==> src/rtl/aux_keypad_scanner_pkg.sv <==
// aux_keypad_scanner_pkg: shared constants, FSM encodings and helpers for the
// keypad scanner. Also provides the scan-count helper macros that the clock
// dividers use to size their tick counters.

`ifndef AUX_SCAN_CNT_W
// Counter width needed to count 0..max-1 (at least one bit).
`define AUX_SCAN_CNT_W(max) (((max) > 1) ? $clog2(max) : 1)
`endif

`ifndef AUX_SCAN_LAST
// Terminal count of a 0..max-1 counter.
`define AUX_SCAN_LAST(max) ((max) - 1)
`endif

package aux_keypad_scanner_pkg;

  // Matrix is square: rows and columns share this count.
  localparam int unsigned KP_LINES   = 4;
  localparam int unsigned KEY_CODE_W = 4;

  // FSM encodings, 2-bit for compatibility with older controllers.
  localparam logic [1:0] ST_SCAN     = 2'd0;
  localparam logic [1:0] ST_DEBOUNCE = 2'd1;
  localparam logic [1:0] ST_PRESSED  = 2'd2;

  // Lowest-index low column wins when several are pressed on one row.
  function automatic logic [1:0] prio_col(input logic [KP_LINES-1:0] cols);
    logic [1:0] idx;
    if (!cols[0]) begin
      idx = 2'd0;
    end else if (!cols[1]) begin
      idx = 2'd1;
    end else if (!cols[2]) begin
      idx = 2'd2;
    end else begin
      idx = 2'd3;
    end
    return idx;
  endfunction

  // One-hot active-low row drive for a row index.
  function automatic logic [KP_LINES-1:0] row_drive(input logic [1:0] idx);
    logic [KP_LINES-1:0] one_hot;
    one_hot = 4'b0001 << idx;
    return ~one_hot;
  endfunction

endpackage

==> src/rtl/aux_sync2.sv <==
// aux_sync2: parameterised-width 2-flop synchronizer for asynchronous inputs
// (keypad columns, switches, resume lines). Reset loads ResetVal so that
// idle-high lines do not glitch active on reset release.

module aux_sync2 #(
  parameter int unsigned         Width    = 1,
  parameter logic [Width-1:0]    ResetVal = '1
) (
  input  logic             clk,
  input  logic             rst,
  input  logic [Width-1:0] d,
  output logic [Width-1:0] q
);

  logic [Width-1:0] meta;

  // Two back-to-back flops; only q is used by downstream logic.
  always_ff @(posedge clk) begin
    if (rst) begin
      meta <= ResetVal;
      q    <= ResetVal;
    end else begin
      meta <= d;
      q    <= meta;
    end
  end

endmodule

==> src/rtl/aux_keypad_scanner.sv <==
// aux_keypad_scanner: scans a 4x4 active-low key matrix one row at a time,
// debounces presses and releases, and reports one key code per press.
// Optional auto-repeat of a held key is built when AUX_KEYPAD_REPEAT_EN is
// defined; the default build emits exactly one key_valid per press.
//
// state    | meaning
// SCAN     | rotating the driven row each tick, waiting for a low column
// DEBOUNCE | candidate key latched, counting consecutive low samples
// PRESSED  | key accepted, row parked, counting consecutive high samples

module aux_keypad_scanner
  import aux_keypad_scanner_pkg::*;
#(
  parameter int unsigned ScanCntMax    = 50000,
  parameter int unsigned DebounceScans = 4,
  parameter int unsigned RepeatScans   = 250
) (
  input  logic                  clk,
  input  logic                  rst,
  input  logic [KP_LINES-1:0]   col_n,
  output logic [KP_LINES-1:0]   row_n,
  output logic [KEY_CODE_W-1:0] key_code,
  output logic                  key_valid,
  output logic                  key_held,
  output logic                  key_release
);

  localparam int unsigned      CNT_W    = `AUX_SCAN_CNT_W(ScanCntMax);
  localparam logic [CNT_W-1:0] CNT_LAST = CNT_W'(`AUX_SCAN_LAST(ScanCntMax));
  localparam logic [3:0]       DEB_TGT  = 4'(DebounceScans);

  logic [KP_LINES-1:0] col_s;
  logic [CNT_W-1:0]    scan_cnt;
  logic                tick;
  logic [1:0]          state;
  logic [1:0]          row_idx;
  logic [1:0]          lat_col;
  logic [1:0]          det_col;
  logic [3:0]          deb_cnt;
  logic [3:0]          deb_next;
  logic                any_low;
  logic                lat_low;
  logic                rep_fire;

  aux_sync2 #(
    .Width    (KP_LINES),
    .ResetVal ({KP_LINES{1'b1}})
  ) u_col_sync (
    .clk (clk),
    .rst (rst),
    .d   (col_n),
    .q   (col_s)
  );

  assign tick     = (scan_cnt == CNT_LAST);
  assign any_low  = (col_s != {KP_LINES{1'b1}});
  assign det_col  = prio_col(col_s);
  assign lat_low  = ~col_s[lat_col];
  assign deb_next = deb_cnt + 4'd1;
  assign row_n    = row_drive(row_idx);

  // Scan tick: free-running 0..ScanCntMax-1 counter, tick on the last count.
  always_ff @(posedge clk) begin
    if (rst) begin
      scan_cnt <= '0;
    end else if (tick) begin
      scan_cnt <= '0;
    end else begin
      scan_cnt <= scan_cnt + CNT_W'(1);
    end
  end

  // Scan/debounce FSM; outputs are registered so pulses land one clk after the deciding tick.
  always_ff @(posedge clk) begin
    if (rst) begin
      state       <= ST_SCAN;
      row_idx     <= 2'd0;
      lat_col     <= 2'd0;
      deb_cnt     <= 4'd0;
      key_code    <= '0;
      key_valid   <= 1'b0;
      key_held    <= 1'b0;
      key_release <= 1'b0;
    end else begin
      key_valid   <= 1'b0;
      key_release <= 1'b0;
      if (tick) begin
        case (state)
          ST_SCAN: begin
            if (!any_low) begin
              row_idx <= row_idx + 2'd1;
            end else begin
              lat_col <= det_col;
              if (DEB_TGT == 4'd1) begin
                // Single-sample debounce: accept immediately, no DEBOUNCE dwell.
                state     <= ST_PRESSED;
                deb_cnt   <= 4'd0;
                key_code  <= {row_idx, det_col};
                key_valid <= 1'b1;
                key_held  <= 1'b1;
              end else begin
                state   <= ST_DEBOUNCE;
                deb_cnt <= 4'd1;
              end
            end
          end
          ST_DEBOUNCE: begin
            if (lat_low) begin
              if (deb_next == DEB_TGT) begin
                state     <= ST_PRESSED;
                deb_cnt   <= 4'd0;
                key_code  <= {row_idx, lat_col};
                key_valid <= 1'b1;
                key_held  <= 1'b1;
              end else begin
                deb_cnt <= deb_next;
              end
            end else begin
              // Bounce: drop the candidate silently and move on.
              state   <= ST_SCAN;
              deb_cnt <= 4'd0;
              row_idx <= row_idx + 2'd1;
            end
          end
          ST_PRESSED: begin
            if (!lat_low) begin
              if (deb_next == DEB_TGT) begin
                state       <= ST_SCAN;
                deb_cnt     <= 4'd0;
                row_idx     <= row_idx + 2'd1;
                key_held    <= 1'b0;
                key_release <= 1'b1;
              end else begin
                deb_cnt <= deb_next;
              end
            end else begin
              deb_cnt <= 4'd0;
              if (rep_fire) begin
                key_valid <= 1'b1;
              end
            end
          end
          default: begin
            state   <= ST_SCAN;
            deb_cnt <= 4'd0;
          end
        endcase
      end
    end
  end

`ifdef AUX_KEYPAD_REPEAT_EN
  localparam int unsigned      REP_W    = `AUX_SCAN_CNT_W(RepeatScans);
  localparam logic [REP_W-1:0] REP_LAST = REP_W'(`AUX_SCAN_LAST(RepeatScans));

  logic [REP_W-1:0] rep_cnt;

  assign rep_fire = tick && (state == ST_PRESSED) && lat_low && (rep_cnt == REP_LAST);

  // Auto-repeat interval: counts low samples while PRESSED, restarts on any high sample.
  always_ff @(posedge clk) begin
    if (rst) begin
      rep_cnt <= '0;
    end else if (tick) begin
      if ((state != ST_PRESSED) || !lat_low || rep_fire) begin
        rep_cnt <= '0;
      end else begin
        rep_cnt <= rep_cnt + REP_W'(1);
      end
    end
  end
`else
  // Repeat interval has no effect when auto-repeat is compiled out.
  logic unused_repeat_cfg;
  assign unused_repeat_cfg = ^RepeatScans;
  assign rep_fire          = 1'b0;
`endif

endmodule

==> config.mk <==
export PLATFORM = ihp-sg13g2
export DESIGN_NAME = aux_keypad_scanner
export DESIGN_NICKNAME = d
export VERILOG_FILES = /design/src/rtl/aux_keypad_scanner_pkg.sv /design/src/rtl/aux_sync2.sv /design/src/rtl/aux_keypad_scanner.sv
export SDC_FILE = /design/constraint.sdc
export NUM_CORES = 1
export LEC_CHECK = 0
export BUFFER_PORTS_ARGS = -buffer_cell sg13g2_buf_2
export CAP_MARGIN = 20
export CORE_UTILIZATION = 50
export CTS_CLUSTER_SIZE = 7
export DETAILED_ROUTE_END_ITERATION = 12
export PLACE_DENSITY = 0.71
export SYNTH_ARGS = -nofsm -noshare
export SYNTH_HDL_FRONTEND = slang
export SYNTH_SLANG_ARGS = --single-unit
==> constraint.sdc <==
create_clock -name clk -period 3.6 [get_ports clk]
set_input_delay 0.72 -clock clk [delete_from_list [all_inputs] [get_ports clk]]
set_output_delay 0.72 -clock clk [all_outputs]
set_load 0.05 [all_outputs]
==> metrics.md <==
| Metric | Value |
|---|---|
| Storage cell area | `0.00201 mm2` |
| Hold Crit Class | `flop to flop` |
| Worst Tran Pin Value | `0.376 ns` |
| Proportion of synthesized area in mux cells | `4.02%` |
| CP arrival | `1.64 ns` |
| Final Setup Violations | `0` |
| Metal2 usage | `12.3%` |
| Max rail drop VDD | `1.92 mV` |
| Lkg Pwr | `0.192 uW` |
| Hold depth | `1` |
| Worst setup SP type | `flop` |
| CP startpoint | `scan_cnt[10]` |
| Final Hold Vio Count | `0` |
| Avg Synthesized Cell Area | `17.8 um2` |
| Filler Cell Count | `376` |
| Final Core Density | `60.3%` |
| Setup TNS | `0 ns` |
| Fmax | `653 MHz` |
| Worst Setup End Kind | `flop` |
| CP max FO | `6` |
| CP Cell Sequence | `or2_1, nor4_2, nand3_1, nand2_1, buf_1, buf_1, nor2_1` |
| GR Layer Usage Metal4 | `0%` |
| Crit. path cell count | `7` |
| Grt total ovfl | `0` |
| Worst-Skew Late Latency | `0.23 ns` |
| Max-fanout violation count | `0` |
| CTS clock-pin slew for the worst setup and hold paths | `0.04 ns` |
| Tot GR Track Use | `5.03%` |
| Status | `finished clean` |
| TritonCTS clock tree | `built` |
| DPL Wire Length | `3560 um` |
| DR vias | `1470` |
| Post-Route WL | `4810 um` |
| Post-DRT Antenna Nets | `0` |
| Yosys top cell area share | `54.9%` |
| Simple logic cell fraction of the synthesized area | `27.8%` |
| Metal3 global-route usage | `8.30%` |
| Clock Tree Buf Depth | `2` |
| Worst relative slew slack | `85.0%` |
| H-tree depth | `3` |
| XOR/XNOR share of the synthesized area | `5.95%` |
| Minimum clock period | `1.53 ns` |
| Hold Crit Start | `u_col_sync.meta[0]` |
| Ratio of final minimum period to clock period | `42.5%` |
| Ranking of synthesized cells by area | `dfrbpq_1 (55%), nor2_1 (5.2%), nand4_1 (3.6%), xnor2_1 (3.2%), mux2_1 (3.0%)` |
| Cell variety after synth | `31` |
| Metal4 WL | `44 um` |
| Worst clock skew | `0.00413 ns` |
| Footprint of the multi-input gates | `0.00155 mm2` |
| Pin count of the biggest net entering global routing | `9` |
| Number of CTS-inserted buffers | `9` |
| CP Data Required Time | `3.71 ns` |
| N_diodes | `0` |
| Global-route wire length before repair | `8000 um` |
| Fin. max-slew vios | `0` |
| DRC viols | `0` |
| CTS resizes | `0` |
| Post-CTS Hold Fix Bufs | `0` |
| Synth Warn # | `1` |
| Crit Path Class | `flop to flop` |
| WP buf/inv | `2` |
| Max Cap Viol | `0` |
| Chip Height | `121 um` |
| Register bit count reported by yosys | `41` |
| Root buf cell | `buf_4` |
| Worst R2R Path Depth | `7` |
| Port Buffers | `16` |
| Vias in the first global route | `1478` |
| RSZ-0062 raised after global routing | `false` |
| Postcts setup bufs | `0` |
| Drt wl/cell | `17.3 um` |
| Top cell by count, worst path | `buf_1` |
| Cell count after synthesis | `205` |
| Core ar. | `0.00707 mm2` |
| Initial antenna violation count | `0` |
| Pwr dens | `197 mW/mm2` |
| Largest family of logic cells by synthesized area | `simple AND/OR/NAND/NOR gates` |
| Nets@finish | `279` |
| Initial Util | `51.8%` |
| Post-synthesis cell area | `0.00366 mm2` |
| Metal3 wire length | `2190 um` |
| Die Wd | `121 um` |
| Reg2reg start | `scan_cnt[10]` |
| First-pass DRT Iterations | `4` |
| Synth area leader | `dfrbpq_1` |
| Initial DRC count | `35` |
| Metal2 Routed Length | `2580 um` |
| Slowest stage delay, CP | `0.28 ns` |
| Share of cells above drive strength 1 | `10.4%` |
| # Taps | `0` |
| Clock sink count | `41` |
| Final cell count without fillers | `278` |
| CP top delay family | `simple AND/OR/NAND/NOR gates` |
| Most used DFF post-synth | `dfrbpq_1` |
| CP max stage cell | `nand3_1` |
| Number of I/O pins | `17` |
| Sequential-to-total area share from yosys stat | `54.9%` |
| Fin Hold WS | `0.282 ns` |
| Area Overhead vs Synth | `16.5%` |
| Vias/cell | `5.29` |
| Placed insts | `262` |
| Compound-gate portion of the synthesized area | `4.51%` |
| Gp weighted congestion | `0.454` |
| Site Rows | `22` |
| Total die area | `0.0145 mm2` |
| Busiest grt layer | `Metal2` |
registers in the layout, indices dropped and copies added, names as in the netlist, 2 cells and up:
signal	count
state	2
key_code	4
lat_col	2
row_idx	2
scan_cnt	16
deb_cnt	4
u_col_sync.meta	4
u_col_sync.q	4
layout make-up:
class | count | area share (%)
multi-input combinational | 149 | 36.3
clock buffer | 9 | 3.07
inverter | 8 | 1.02
clock inverter | 7 | 0.894
sequential | 41 | 47.1
tie | 41 | 6.98
timing repair buffer | 23 | 4.60
routing by layer:
| metal | part of all wire (%) | up-vias |
|---|---|---|
| Metal3 | 46 | 10 |
| Metal4 | 0.91 | 0 |
| Metal2 | 54 | 629 |
| Metal1 | - | 831 |
| Metal5 | 0 | - |
cell usage after synthesis, drive strengths merged (3+ instances only):
library cell  number
nor2b             12
nor2              27
buf                6
and2               5
mux2               6
nand2             13
inv                8
and4               3
a21oi              8
nor3               5
nand3              6
xnor2              8
nor4               3
dfrbpq            41
o21ai              7
nand4             12
nand2b             6
xor2               7
or2               12
where the power goes:
part           internal [uW]  switching (uW)
logic                   7.45            13.3
registers                613            2.86
clock network           97.6             105
total                    719             122
layout by cell type (no fill, tap or decap), types with 2 or more instances in the layout:
master,instances
nor2b_1,12
nor3_1,4
o21ai_1,7
nand2b_1,6
nor4_1,2
tiehi,41
inv_1,15
dfrbpq_1,41
buf_4,9
or2_1,12
or3_1,2
nand3_1,6
a21oi_1,8
xor2_1,7
a221oi_1,2
mux2_1,6
buf_2,16
buf_1,7
and2_1,5
and3_1,2
and4_1,3
xnor2_1,8
nand4_1,12
nor2_1,26
nand2_1,13
metrics by stage:
| step | setup WS (ns) | area [um2] | total power, uW |
|---|---|---|---|
| floorplan | 2.38 | 3950 | 639 |
| global placement | 2.16 | 4090 | 644 |
| detailed placement | 2.08 | 4090 | 644 |
| CTS | 2.06 | 4260 | 848 |
| global route | 1.90 | 4260 | 868 |
| finish | 2.07 | 4260 | 840 |
logic make-up after synthesis:
family | count (synthesis)
xor gates and xnor gates | 15
muxes | 7
AOI/OAI and AO/OA | 17
other | 1
and+or+nand+nor | 110
buffers and inverters | 14
DFF | 41
path summary, 6_finish.rpt:
check	endpoint	slack, ns
setup / recovery	scan_cnt[4]	2.07
hold reg to reg	u_col_sync.q[0]	0.28
setup reg to reg	scan_cnt[4]	2.07
hold / removal	u_col_sync.q[0]	0.28
Power figures use the tool's default switching activity.
